## config.mk

```make
export PLATFORM = ihp-sg13g2
export DESIGN_NAME = pc_predict_unit_flat
export DESIGN_NICKNAME = d
export VERILOG_FILES = /design/src/rtl/pc_predict_if.sv /design/src/rtl/pc_predict_unit.sv /design/src/flat_wrapper.sv
export SDC_FILE = /design/constraint.sdc
export NUM_CORES = 1
export LEC_CHECK = 0
export ABC_AREA = 1
export BUFFER_PORTS_ARGS = -buffer_cell sg13g2_buf_2
export CAP_MARGIN = 20
export CORE_UTILIZATION = 29
export DETAILED_ROUTE_END_ITERATION = 12
export SLEW_MARGIN = 40
export SYNTH_ARGS = -nofsm -noshare
export SYNTH_HDL_FRONTEND = slang
export SYNTH_SLANG_ARGS = --single-unit
```

## constraint.sdc

```tcl
create_clock -name clk -period 2 [get_ports clk]
set_input_delay 0.2 -clock clk [delete_from_list [all_inputs] [get_ports clk]]
set_output_delay 0.2 -clock clk [all_outputs]
set_load 0.05 [all_outputs]
```

## src/rtl/pc_predict_if.sv

```systemverilog
// pc_predict_if: fetch-side bundle between the PC/BTB unit and its neighbours.
//   Control in : en, stall, bp_clear
//   Fetch out  : pc, pc_4, pred_hit, pred_taken, pred_target
//   Resolve in : res_valid, res_pc, res_taken, res_target, res_mispredict, res_redirect
// Modports: master = surrounding pipeline (drives control/resolve), slave = pc_predict_unit.
interface pc_predict_if #(
    parameter int unsigned ADDR_W = 10
);
    logic              en;
    logic              stall;
    logic              bp_clear;
    logic [ADDR_W-1:0] pc;
    logic [ADDR_W-1:0] pc_4;
    logic              pred_hit;
    logic              pred_taken;
    logic [ADDR_W-1:0] pred_target;
    logic              res_valid;
    logic [ADDR_W-1:0] res_pc;
    logic              res_taken;
    logic [ADDR_W-1:0] res_target;
    logic              res_mispredict;
    logic [ADDR_W-1:0] res_redirect;

    modport master (
        output en, stall, bp_clear,
        output res_valid, res_pc, res_taken, res_target, res_mispredict, res_redirect,
        input  pc, pc_4, pred_hit, pred_taken, pred_target
    );

    modport slave (
        input  en, stall, bp_clear,
        input  res_valid, res_pc, res_taken, res_target, res_mispredict, res_redirect,
        output pc, pc_4, pred_hit, pred_taken, pred_target
    );
endinterface

```

## src/rtl/pc_predict_unit.sv

```systemverilog
// pc_predict_unit: fetch program counter with a direct-mapped BTB and per-entry
// saturating direction counters.
//   clk, rst : clock and synchronous active-high reset
//   bus      : pc_predict_if.slave (control, fetch prediction outputs, resolve/train inputs)
// Lookup is combinational on the registered pc; training and redirects take effect on the
// following rising edge.
module pc_predict_unit #(
    parameter int unsigned ADDR_W  = 10,
    parameter int unsigned ENTRIES = 16,
    parameter int unsigned CNT_W   = 2
) (
    input logic         clk,
    input logic         rst,
    pc_predict_if.slave bus
);
    localparam int unsigned IDX_W = $clog2(ENTRIES);
    localparam int unsigned TAG_W = ADDR_W - IDX_W;
    localparam logic [CNT_W-1:0] CNT_WT  = CNT_W'(1 << (CNT_W - 1));
    localparam logic [CNT_W-1:0] CNT_WNT = CNT_WT - CNT_W'(1);

    logic [ADDR_W-1:0] pc_q, pc_d;
    logic [ENTRIES-1:0] valid_q;
    logic [TAG_W-1:0]  tag_q    [ENTRIES];
    logic [ADDR_W-1:0] target_q [ENTRIES];
    logic [CNT_W-1:0]  ctr_q    [ENTRIES];

    // Lookup
    logic [IDX_W-1:0] idx;
    logic             hit;
    assign idx = pc_q[IDX_W-1:0];
    assign hit = valid_q[idx] && (tag_q[idx] == pc_q[ADDR_W-1:IDX_W]);

    assign bus.pc          = pc_q;
    assign bus.pc_4        = pc_q + ADDR_W'(1);
    assign bus.pred_hit    = hit;
    assign bus.pred_taken  = hit && ctr_q[idx][CNT_W-1];
    assign bus.pred_target = hit ? target_q[idx] : '0;

    // Next PC: a mispredict redirect overrides stall
    always_comb begin
        pc_d = bus.pc_4;
        if (bus.res_valid && bus.res_mispredict) begin
            pc_d = bus.res_redirect;
        end else if (bus.stall) begin
            pc_d = pc_q;
        end else if (bus.pred_taken) begin
            pc_d = bus.pred_target;
        end
    end

    // Training decode
    logic [IDX_W-1:0] r_idx;
    logic [TAG_W-1:0] r_tag;
    logic             r_hit;
    logic             ent_we;  // valid/tag/target write (taken: allocate or refresh)
    logic             ctr_we;
    logic [CNT_W-1:0] ctr_new;

    assign r_idx = bus.res_pc[IDX_W-1:0];
    assign r_tag = bus.res_pc[ADDR_W-1:IDX_W];
    assign r_hit = valid_q[r_idx] && (tag_q[r_idx] == r_tag);

    always_comb begin
        ent_we  = 1'b0;
        ctr_we  = 1'b0;
        ctr_new = ctr_q[r_idx];
        if (bus.en && bus.res_valid && !bus.bp_clear) begin
            if (r_hit) begin
                ctr_we = 1'b1;
                if (bus.res_taken) begin
                    ent_we  = 1'b1;
                    ctr_new = (ctr_q[r_idx] == '1) ? ctr_q[r_idx] : ctr_q[r_idx] + CNT_W'(1);
                end else begin
                    ctr_new = (ctr_q[r_idx] == '0) ? ctr_q[r_idx] : ctr_q[r_idx] - CNT_W'(1);
                end
            end else if (bus.res_taken) begin
                ent_we  = 1'b1;
                ctr_we  = 1'b1;
                ctr_new = CNT_WT;
            end
        end
    end

    always_ff @(posedge clk) begin
        if (rst) begin
            pc_q    <= '0;
            valid_q <= '0;
            for (int i = 0; i < int'(ENTRIES); i++) begin
                ctr_q[i] <= CNT_WNT;
            end
        end else if (bus.en) begin
            pc_q <= pc_d;
            if (bus.bp_clear) begin
                valid_q <= '0;
            end else if (ent_we) begin
                valid_q[r_idx] <= 1'b1;
            end
            if (ctr_we) begin
                ctr_q[r_idx] <= ctr_new;
            end
        end
    end

    // Tag/target need no reset: they are qualified by valid_q
    always_ff @(posedge clk) begin
        if (!rst && ent_we) begin
            tag_q[r_idx]    <= r_tag;
            target_q[r_idx] <= bus.res_target;
        end
    end
endmodule

```

## src/flat_wrapper.sv

```systemverilog
// flat-port wrapper written by rule: the top's interface ports become plain ports
module pc_predict_unit_flat 
#(
    parameter int unsigned ADDR_W  = 10,
    parameter int unsigned ENTRIES = 16,
    parameter int unsigned CNT_W   = 2
)
  (clk, rst, bus_en, bus_stall, bus_bp_clear, bus_res_valid, bus_res_pc, bus_res_taken, bus_res_target, bus_res_mispredict, bus_res_redirect, bus_pc, bus_pc_4, bus_pred_hit, bus_pred_taken, bus_pred_target);
  pc_predict_if #(.ADDR_W(ADDR_W)) bus_i ();
  input logic clk;
  input logic rst;
  input wire logic [$bits(bus_i.en)-1:0] bus_en;
  input wire logic [$bits(bus_i.stall)-1:0] bus_stall;
  input wire logic [$bits(bus_i.bp_clear)-1:0] bus_bp_clear;
  input wire logic [$bits(bus_i.res_valid)-1:0] bus_res_valid;
  input wire logic [$bits(bus_i.res_pc)-1:0] bus_res_pc;
  input wire logic [$bits(bus_i.res_taken)-1:0] bus_res_taken;
  input wire logic [$bits(bus_i.res_target)-1:0] bus_res_target;
  input wire logic [$bits(bus_i.res_mispredict)-1:0] bus_res_mispredict;
  input wire logic [$bits(bus_i.res_redirect)-1:0] bus_res_redirect;
  output wire logic [$bits(bus_i.pc)-1:0] bus_pc;
  output wire logic [$bits(bus_i.pc_4)-1:0] bus_pc_4;
  output wire logic [$bits(bus_i.pred_hit)-1:0] bus_pred_hit;
  output wire logic [$bits(bus_i.pred_taken)-1:0] bus_pred_taken;
  output wire logic [$bits(bus_i.pred_target)-1:0] bus_pred_target;
  assign bus_i.en = bus_en;
  assign bus_i.stall = bus_stall;
  assign bus_i.bp_clear = bus_bp_clear;
  assign bus_i.res_valid = bus_res_valid;
  assign bus_i.res_pc = bus_res_pc;
  assign bus_i.res_taken = bus_res_taken;
  assign bus_i.res_target = bus_res_target;
  assign bus_i.res_mispredict = bus_res_mispredict;
  assign bus_i.res_redirect = bus_res_redirect;
  assign bus_pc = bus_i.pc;
  assign bus_pc_4 = bus_i.pc_4;
  assign bus_pred_hit = bus_i.pred_hit;
  assign bus_pred_taken = bus_i.pred_taken;
  assign bus_pred_target = bus_i.pred_target;
  pc_predict_unit #(.ADDR_W(ADDR_W), .ENTRIES(ENTRIES), .CNT_W(CNT_W)) u_core (.clk(clk), .rst(rst), .bus(bus_i));
endmodule
```

# Yosys cells after proc, flatten, opt, wreduce, memory -nomap -nowiden

Memory sizes are Yosys's and may differ from the RTL's. A register that Yosys moved wholly into a read port is not among the register bits.
Cells that the tools add are included.

Register bits after elaboration: 26
Memory bits (writable): 288
Input bits: 38
Output and inout port bits: 32
Memories kept: 3

Add/sub/neg operators: 3
Magnitude comparators: 3
Equal/unequal tests: 4
Multiplexer cells: 39
Bitwise gates (word level): 1
Reduce and logical (&&, ||, !) cells: 15

Memory list:

| memory          | words | width | rd ports | clocked after memory_dff | write ports | RTL line              | text |
|---|---|---|---|---|---|---|---|
| u_core.target_q | 16    | 10    | 1        | 1                        | 1           | pc_predict_unit.sv:24 | `logic [ADDR_W-1:0] target_q [ENTRIES];` |
| u_core.tag_q    | 16    | 6     | 2        | 1                        | 1           | pc_predict_unit.sv:23 | `logic [TAG_W-1:0] tag_q [ENTRIES];` |
| u_core.ctr_q    | 16    | 2     | 2        | 1                        | 16          | pc_predict_unit.sv:25 | `logic [CNT_W-1:0] ctr_q [ENTRIES];` |

Operators with widths:

| operator                | count |
|---|---|
| $mux W10                | 4 |
| $mux W16                | 2 |
| $mux W4                 | 7 |
| $mux W1                 | 16 |
| $or A16 B16 Y16         | 1 |
| $mux W2                 | 7 |
| $eq A6 B6 Y1            | 2 |
| $add A10 B1 Y10 const B | 1 |
| $lt A4 B5 Y1 const B    | 2 |
| $bmux W1 S4             | 2 |
| $logic_and A1 B1 Y1     | 8 |
| $demux W1 S4            | 1 |
| $ge A4 B1 Y1 const B    | 1 |
| $reduce_and A2 Y1       | 2 |
| $add A2 B1 Y2 const B   | 1 |
| $eq A2 B2 Y1 const B    | 1 |
| $logic_not A1 Y1        | 2 |
| $logic_not A2 Y1        | 1 |
| $ne A2 B1 Y1 const B    | 1 |
| $reduce_bool A2 Y1      | 1 |
| $reduce_or A2 Y1        | 1 |
| $sub A2 B1 Y2 const B   | 1 |

# Longest topological paths before layout

Gate-level depths: netlist of run 1.

Depth in word-level cells: 11
Gate-level depth with buffers: 21

# Worst setup path before layout of run 1

OpenSTA, ideal clock, no wires.

Path kind: register -> output
From: reg u_core.pc_q[0], in the netlist u_core.bus.pc[0]
To: out bus_pred_target[6]
Arrival time: 1.661 ns
Data required time: 1.800 ns
Setup slack: 0.139 ns
Stages on the path, launching flop included: 15
Path through: dfrbpq_1 -> buf_8 -> inv_2 -> nand2_1 -> nand3_1 -> nand3_1 -> nand2_1 -> nand2_1 -> nand2_1 -> a21oi_1 -> nand2_2 -> nor2_2 -> nand2_1 -> buf_1 -> nor2b_1

Word-level cells in the longest chain between the ends: 4

RTL lines:

| item                          | RTL line              | text |
|---|---|---|
| start: declaration            | pc_predict_unit.sv:21 | `logic [ADDR_W-1:0] pc_q, pc_d;` |
| start signal: assignment      | pc_predict_unit.sv:92 | `pc_q <= pc_d;` |
| $bmux W1 S4                   | pc_predict_unit.sv:31 | `assign hit = valid_q[idx] && (tag_q[idx] == pc_q[ADDR_W-1:IDX_W]);` |
| $mux W1 (not written as such) | pc_predict_unit.sv:31 |  |
| $logic_and A1 B1 Y1           | pc_predict_unit.sv:31 |  |
| $mux W10                      | pc_predict_unit.sv:37 | `assign bus.pred_target = hit ? target_q[idx] : '0;` |
| end: declaration              | flat_wrapper.sv:25    | `output wire logic [$bits(bus_i.pred_target)-1:0] bus_pred_target;` |

No other way between the ends. The select of a mux whose other input is x is not followed.

==> impl_metrics.yaml, run 1 <==
run_status:
  status: "finished, violations left"
  violations: "negative setup slack"
finish:
  final_area_sq_um: 38300
  n_antenna_cell: 0
  drive_above_1_share: 0.139
  fillers: 7260
  syn2layout_area_growth_pct: 18.3
  fin_nets: 2761
  fin_util: 0.345
yosys:
  synth_warnings: 1
  syn-cell-area_sq_um: 32400
  synth_seq_area_share: 0.481
  synth_top_area_frac: 0.481
  synth_commonest_cells: "nand2_1, o21ai_1, dfrbpq_1"
  syn_avg_cell_area_sq_um: 15.1
  synthTopCellsByArea: "dfrbpq_1, nand2_1, o21ai_1"
  synth.ff_latch_count: 318
  synth_comb_area_leader: "simple AND/OR/NAND/NOR gates"
  synth.most_common_cell: "nand2_1"
  synth_compound_area_frac: 0.175
  synthSimpleGateAreaFrac: 0.228
  synthCells: 2139
  synth_mux_area_frac: 0.00280
  synthXorXnorAreaFrac: 0.00538
  synth_ff_type: "dfrbpq_1"
  synth_cell_types: 36
  yosysTopAreaCell: "dfrbpq_1"
worst_setup_path:
  critPathLaunchType: "register"
  crit_top_cell: "nand2_2"
  r2r_end: "u_core.bus.pc[7]$_SDFFE_PP0P_"
  worstSetupEndpointType: "output pin"
  worst_path_max_delay_cell: "dfrbpq_2"
  critPathMaxStageDelay_ns: 0.21
  crit_fanout: 8
  regToRegSetupSlack_ns: 0.08
  path_class: "reg -> out"
  cp.required_ns: 1.80
  crit_chain: "buf_8 > buf_2 > o21ai_1 > a21oi_2 > nand2_1 > nand3_1 > nand2_1 > nand2_2 > nand2_2 > nand2_2 > nor2_2 > nand2_2 > buf_8 > buf_16 > nor2_2 > buf_8"
  critPathArrivalTime_ns: 1.84
  reg2regPathDepth: 18
clock_network:
  root_buffer: "buf_16"
  cts_buffers: 49
  cts_tree: "built"
  clock_sinks: 318
  htreeDepth: 3
  clock_latency_ns: 0.27
  clkTransAtPathRegs_ns: 0.02
  cts_buffer_depth: 3
placed_design:
  portBuffers: 69
  dpl.hpwl_um: 56900
  finalWeightedCongestion: 0.474
  placed_area_sq_um: 35400
flow_run:
  maxCapViolations: 0
routing:
  first_pass_iters: 5
  vias: 15900
  wl_per_cell_um: 27.4
  routed_wl_um: 74700
  drtIter0Drc: 947
  drtAntennaViolNets: 0
  drt-vias-per-instance: 5.82
  drc_errors: 0
sta:
  hold_viol: 0
  slew_headroom: 0.850
  rsz0062_at_grt: "yes"
  max_freq_ghz: 0.490
  post-route-min-period_ns: 2.04
  drv_fanout: 0
  whs_ns: 0.133
  fin_skew_ns: 0.00628
  slew_viol_final: 0
  fin_crit_sh: 1.02
  tightest_slew_ns: 0.377
  setup_viol: 10
  timing.final.ws_setup_ns: -0.0398
worst_hold_path:
  min_path_type: "in -> reg"
  holdPathStages: 3
  hold_end: "u_core.target_q[2][0]$_DFFE_PP_"
  hp-start: "bus_res_target[0]"
power_and_ir_drop:
  p_seq_frac: 0.569
  power_density_nw_per_um2: 415
  peakVddDrop_mv: 20.8
  p_comb_frac: 0.086
  p_leak_nw: 4720
  power.internal_w: 0.0130
  p_switching_w: 0.00290
  p_sw_frac: 0.182
  p_clk_frac: 0.345
global_routing:
  grt_max_degree: 9
  grtUsageTotal: 0.0702
  grt_pass1_wl_um: 112000
  antenna_found_initial: 0
  grt-ovfl-total: 0
  grt_pass1_vias: 15800
die:
  initial_core_util: 0.292
  ioPinCount: 70
  die_w_um: 369
  dieArea_sq_um: 136000
  core_sq_um: 111000
  dieHeight_um: 369
  num_tap_cells: 0
  row_count: 88
-- cell families after synthesis --
logic type,count (synthesis)
buf+inv,323
compound gates,593
mux,5
simple gates,887
xor+xnor,12
flops,318
other cells,1
-- metal layers --
layer	wire length [um]	GRT usage	share of wire	vias up
Metal1	-	-	-	8172
Metal2	36800	0.166	0.49	7213
Metal3	34600	0.117	0.46	459
Metal4	3290	0.00222	0.044	9
Metal5	84	0	0.0011	-
-- how the worst max path moves through the flow --
stage | from | to | slack [ns] | cells after the start
floorplan | u_core.bus.pc[0]$_SDFFE_PP0P_ | bus_pred_target[6] | 0.14 | 14
global placement | register | bus_pred_target[9] | -0.08 | 13
detailed placement | register | bus_pred_target[9] | -0.08 | 13
CTS | register | bus_pred_target[4] | -0.09 | 16
global route | register | bus_pred_target[9] | -0.24 | 16
finish | register | bus_pred_target[9] | -0.04 | 16
-- state kept, by name, summed over array words and instances, names as in the netlist, named ones only --
name	count
u_core.target_q	160
u_core.tag_q	96
u_core.bus.pc	10
u_core.ctr_q	32
u_core.valid_q	16
-- layout by cell type (no fill, tap or decap), drive strengths merged --
master  count
and2        7
nand3b     15
xor2        1
nor3        2
or4         1
xnor2      11
dfrbpq    318
and3        1
nand4       3
a22oi      84
inv       138
nand3     136
mux2        5
a21o        2
nor2b      56
nor2       85
buf       451
tiehi     318
nand2b     88
o21ai     337
nand2     492
a21oi     170
nor4        1
-- critical path: cells and delay by family (launching register included) --
| family | cells | cell delay [ns] |
|---|---|---|
| AND/OR/NAND/NOR | 9 | 0.65 |
| AO/OA/AOI/OAI | 2 | 0.23 |
| buffers and inverters | 5 | 0.48 |
| flip-flops | 1 | 0.21 |
-- through the flow --
| stage | TNS [ns] | total power (W) | std cells | worst slack [ns] |
|---|---|---|---|---|
| global route | -3.14 | 0.0163 | 2722 | -0.241 |
| finish | -0.210 | 0.0159 | 2722 | -0.0398 |
| detailed placement | -0.150 | 0.0104 | 2654 | -0.0826 |
| CTS | -0.903 | 0.0159 | 2731 | -0.0929 |
| floorplan | 0 | 0.0101 | 2456 | 0.139 |
| global placement | -0.130 | 0.0104 | 2654 | -0.0758 |
-- what timing repair did --
item / in CTS / in global routing
setup endpoints to repair: 15 / 27
gates resized for setup: 72 / 22
hold buffers: 0 / 0
setup buffers: 30 / 8
pin swaps: 13 / 20
-- power groups by stage --
stage / Sequential (W) / Combinational (W) / Clock (W)
2_1_floorplan: 0.00909 / 0.000977 / 0
3_3_place_gp: 0.00912 / 0.00126 / 0
3_5_place_dp: 0.00912 / 0.00128 / 0
4_1_cts: 0.00905 / 0.00136 / 0.00552
5_1_grt: 0.00907 / 0.00152 / 0.00574
6_report: 0.00906 / 0.00137 / 0.00548
-- area by class of cell --
| class | count | area, sq um | share of cell area |
|---|---|---|---|
| clock buffers | 49 | 2220 | 0.0580 |
| clock inverters | 1 | 7.26 | 0.000189 |
| inverters | 137 | 844 | 0.0220 |
| multi-input cells | 1497 | 13400 | 0.350 |
| flip-flops and latches | 318 | 15600 | 0.407 |
| tie cells | 318 | 2310 | 0.0602 |
| repair buffers | 402 | 3950 | 0.103 |
Note: power is estimated with default switching activity, not from simulation.
==> run 2: changes to the inputs <==
--- a/config.mk
+++ b/config.mk
@@ -6,10 +6,10 @@
 export NUM_CORES = 1
 export LEC_CHECK = 0
 export ABC_AREA = 1
-export BUFFER_PORTS_ARGS = -buffer_cell sg13g2_buf_2
 export CAP_MARGIN = 20
-export CORE_UTILIZATION = 29
+export CORE_UTILIZATION = 45
 export DETAILED_ROUTE_END_ITERATION = 12
+export DONT_BUFFER_PORTS = 1
 export SLEW_MARGIN = 40
 export SYNTH_ARGS = -nofsm -noshare
 export SYNTH_HDL_FRONTEND = slang
==> constraint.sdc (replaced) <==
create_clock -name clk -period 1.8 [get_ports clk]
set_input_delay 0.18 -clock clk [delete_from_list [all_inputs] [get_ports clk]]
set_output_delay 0.18 -clock clk [all_outputs]
set_load 0.05 [all_outputs]
==> impl_metrics.yaml, run 2 (same netlist as run 1, synthesis figures left out) <==
worst_setup_path:
  path_delay_family: "simple AND/OR/NAND/NOR gates"
  regToRegSetupSlack_ns: -0.21
  critPathLaunchType: "register"
  worstSetupEndpointType: "output pin"
  reg2regPathDepth: 23
  r2r_end: "u_core.bus.pc[6]$_SDFFE_PP0P_"
  critPathMaxStageDelay_ns: 0.23
  worst_path_max_delay_cell: "dfrbpq_2"
  path_class: "reg -> out"
  crit_chain: "buf_16 > buf_2 > buf_2 > nor2_1 > nand3b_1 > nand3_1 > nand3_1 > buf_4 > nand2_2 > nand2_2 > nand2_1 > nand2_2 > nor2_2 > nand2_2 > buf_8 > nor2_2 > buf_8"
  cp.required_ns: 1.62
  crit_top_cell: "nand2_2"
  crit_buf_inv: 6
  critPathArrivalTime_ns: 1.86
  crit_fanout: 8
finish:
  final_area_sq_um: 38600
  reg.largest.list: "u_core.target_q (160), u_core.tag_q (96), u_core.ctr_q (32)"
  n_antenna_cell: 0
  largest_reg_flops: 160
  final_cell_mix: "nand2_1, o21ai_1, tiehi"
  final_common_cell: "nand2_1"
  drive_above_1_share: 0.130
  fin_nets: 2739
  fillers: 3956
  syn2layout_area_growth_pct: 19.2
  largest-register: "u_core.target_q"
global_routing:
  grt_max_degree: 16
  antenna_found_initial: 0
  grt_pass1_vias: 16000
  grt_pass1_wl_um: 113000
  grtUsageTotal: 0.104
  grt-ovfl-total: 0
routing:
  routed_wl_um: 74300
  wl_per_cell_um: 27.5
  vias: 15900
  first_pass_iters: 5
  drtIter0Drc: 973
  drt-vias-per-instance: 5.89
  drtAntennaViolNets: 0
  drc_errors: 0
sta:
  rsz0062_at_grt: "yes"
  tightest_slew_ns: 0.457
  timing.final.ws_setup_ns: -0.238
  fin_crit_sh: 1.13
  drv_fanout: 0
  slew_headroom: 0.818
  max_freq_ghz: 0.491
  post-route-min-period_ns: 2.04
  setup_viol: 26
  fin_setup_tns_ns: -4.53
  whs_ns: 0.0154
  hold_viol: 0
  slew_viol_final: 0
  fin_skew_ns: 0.0125
placed_design:
  portBuffers: 0
  placed_area_sq_um: 35600
  finalWeightedCongestion: 0.553
  dpl.hpwl_um: 57200
clock_network:
  root_buffer: "buf_8"
  clock_latency_ns: 0.32
  clkTransAtPathRegs_ns: 0.03
  cts_tree: "built"
  cts_buffers: 49
  htreeDepth: 3
  cts_buffer_depth: 3
  clock_sinks: 318
die:
  dieHeight_um: 303
  initial_core_util: 0.457
  ioPinCount: 70
  core_sq_um: 70900
  row_count: 70
  die_w_um: 303
  num_tap_cells: 0
  dieArea_sq_um: 92000
run_status:
  status: "finished, violations left"
  violations: "negative setup slack"
worst_hold_path:
  min_path_type: "in -> reg"
  holdPathStages: 3
  hold_end: "u_core.ctr_q[1][1]$_SDFFCE_PN0P_"
  hp-start: "rst"
power_and_ir_drop:
  p_leak_nw: 2240
  peakVddDrop_mv: 17.8
  power_density_nw_per_um2: 448
  power.total_w: 0.0173
flow_run:
  maxCapViolations: 0
run 2: cell count changes in the layout (fill, tap and decap cells not counted), moves of 2 or more:
cell / before / now
buf_4: 37 / 33
dlygate4sd3_1: 0 / 7
buf_8: 24 / 58
buf_1: 217 / 229
nor2_1: 64 / 60
inv_2: 5 / 7
dfrbpq_1: 316 / 314
dfrbpq_2: 2 / 4
nand2_2: 40 / 44
nor2_2: 21 / 25
nand2_1: 452 / 448
buf_2: 120 / 50
inv_1: 125 / 123
run 2: stage by stage:
step                setup slack [ns]  utilization  instances
floorplan                    -0.0414            -       2456
global placement              -0.193        0.503       2619
detailed placement            -0.165        0.503       2619
CTS                           -0.280        0.540       2692
global route                  -0.416        0.545       2700
finish                        -0.238        0.545       2700
run 2: how the worst max path moves through the flow:
| stage | to | start | cells after the start | slack (ns) |
|---|---|---|---|---|
| global placement | u_core.ctr_q[12][0]$_SDFFCE_PN1P_ | bus_res_pc[0] | 13 | -0.19 |
| floorplan | bus_pred_target[6] | u_core.bus.pc[0]$_SDFFE_PP0P_ | 14 | -0.04 |
| CTS | bus_pred_target[8] | register | 12 | -0.28 |
| detailed placement | u_core.ctr_q[12][0]$_SDFFCE_PN1P_ | bus_res_pc[0] | 13 | -0.17 |
| global route | bus_pred_target[9] | register | 17 | -0.42 |
| finish | bus_pred_target[9] | register | 17 | -0.24 |
run 2: repair_timing:
item / CTS / global route
pin swaps: 15 / 18
hold buffers: 6 / 1
setup buffers: 17 / 8
gates resized for setup: 63 / 34
setup endpoints to repair: 29 / 43
hold endpoints to repair: 11 / 2
run 2: report_power, final:
part           internal, W  total (W)  switching, W
clock network      0.00359    0.00566       0.00207
registers          0.00992     0.0101      0.000147
logic             0.000612    0.00157      0.000955
run 2: worst register-to-register path, stage delays in order, from the launching register on:
cell and delay, ns:
dfrbpq_2 0.23, buf_16 0.11, buf_2 0.08, buf_2 0.08, nor2_1 0.03, nand3b_1 0.10
nand3_1 0.06, nand3_1 0.09, buf_4 0.11, nand2_2 0.03, nand2_2 0.04, nand2_1 0.04
nand2_2 0.05, nor2_2 0.08, buf_1 0.08, nand3_1 0.07, buf_4 0.11, buf_16 0.09
buf_1 0.08, buf_1 0.08, nand2_2 0.03, nand3_1 0.08, nand2_1 0.06, a21oi_2 0.06
run 2: cell type report:
type	instances	area (sq um)	share of cell area
Inverter	137	831	0.0215
Tie cell	318	2310	0.0598
Clock buffer	49	2030	0.0525
Multi-Input combinational cell	1497	13400	0.348
Sequential cell	318	15600	0.404
Timing Repair Buffer	380	4410	0.114
Clock inverter	1	7.26	0.000188
run 2: per-layer routing:
metal / part of all wire / vias to the layer above / GRT usage / wire length [um]
Metal5: 0.000054 / - / 0 / 4
Metal4: 0.049 / 2 / 0.00576 / 3650
Metal3: 0.47 / 479 / 0.177 / 35000
Metal2: 0.48 / 7298 / 0.238 / 35700
Metal1: - / 8135 / - / -
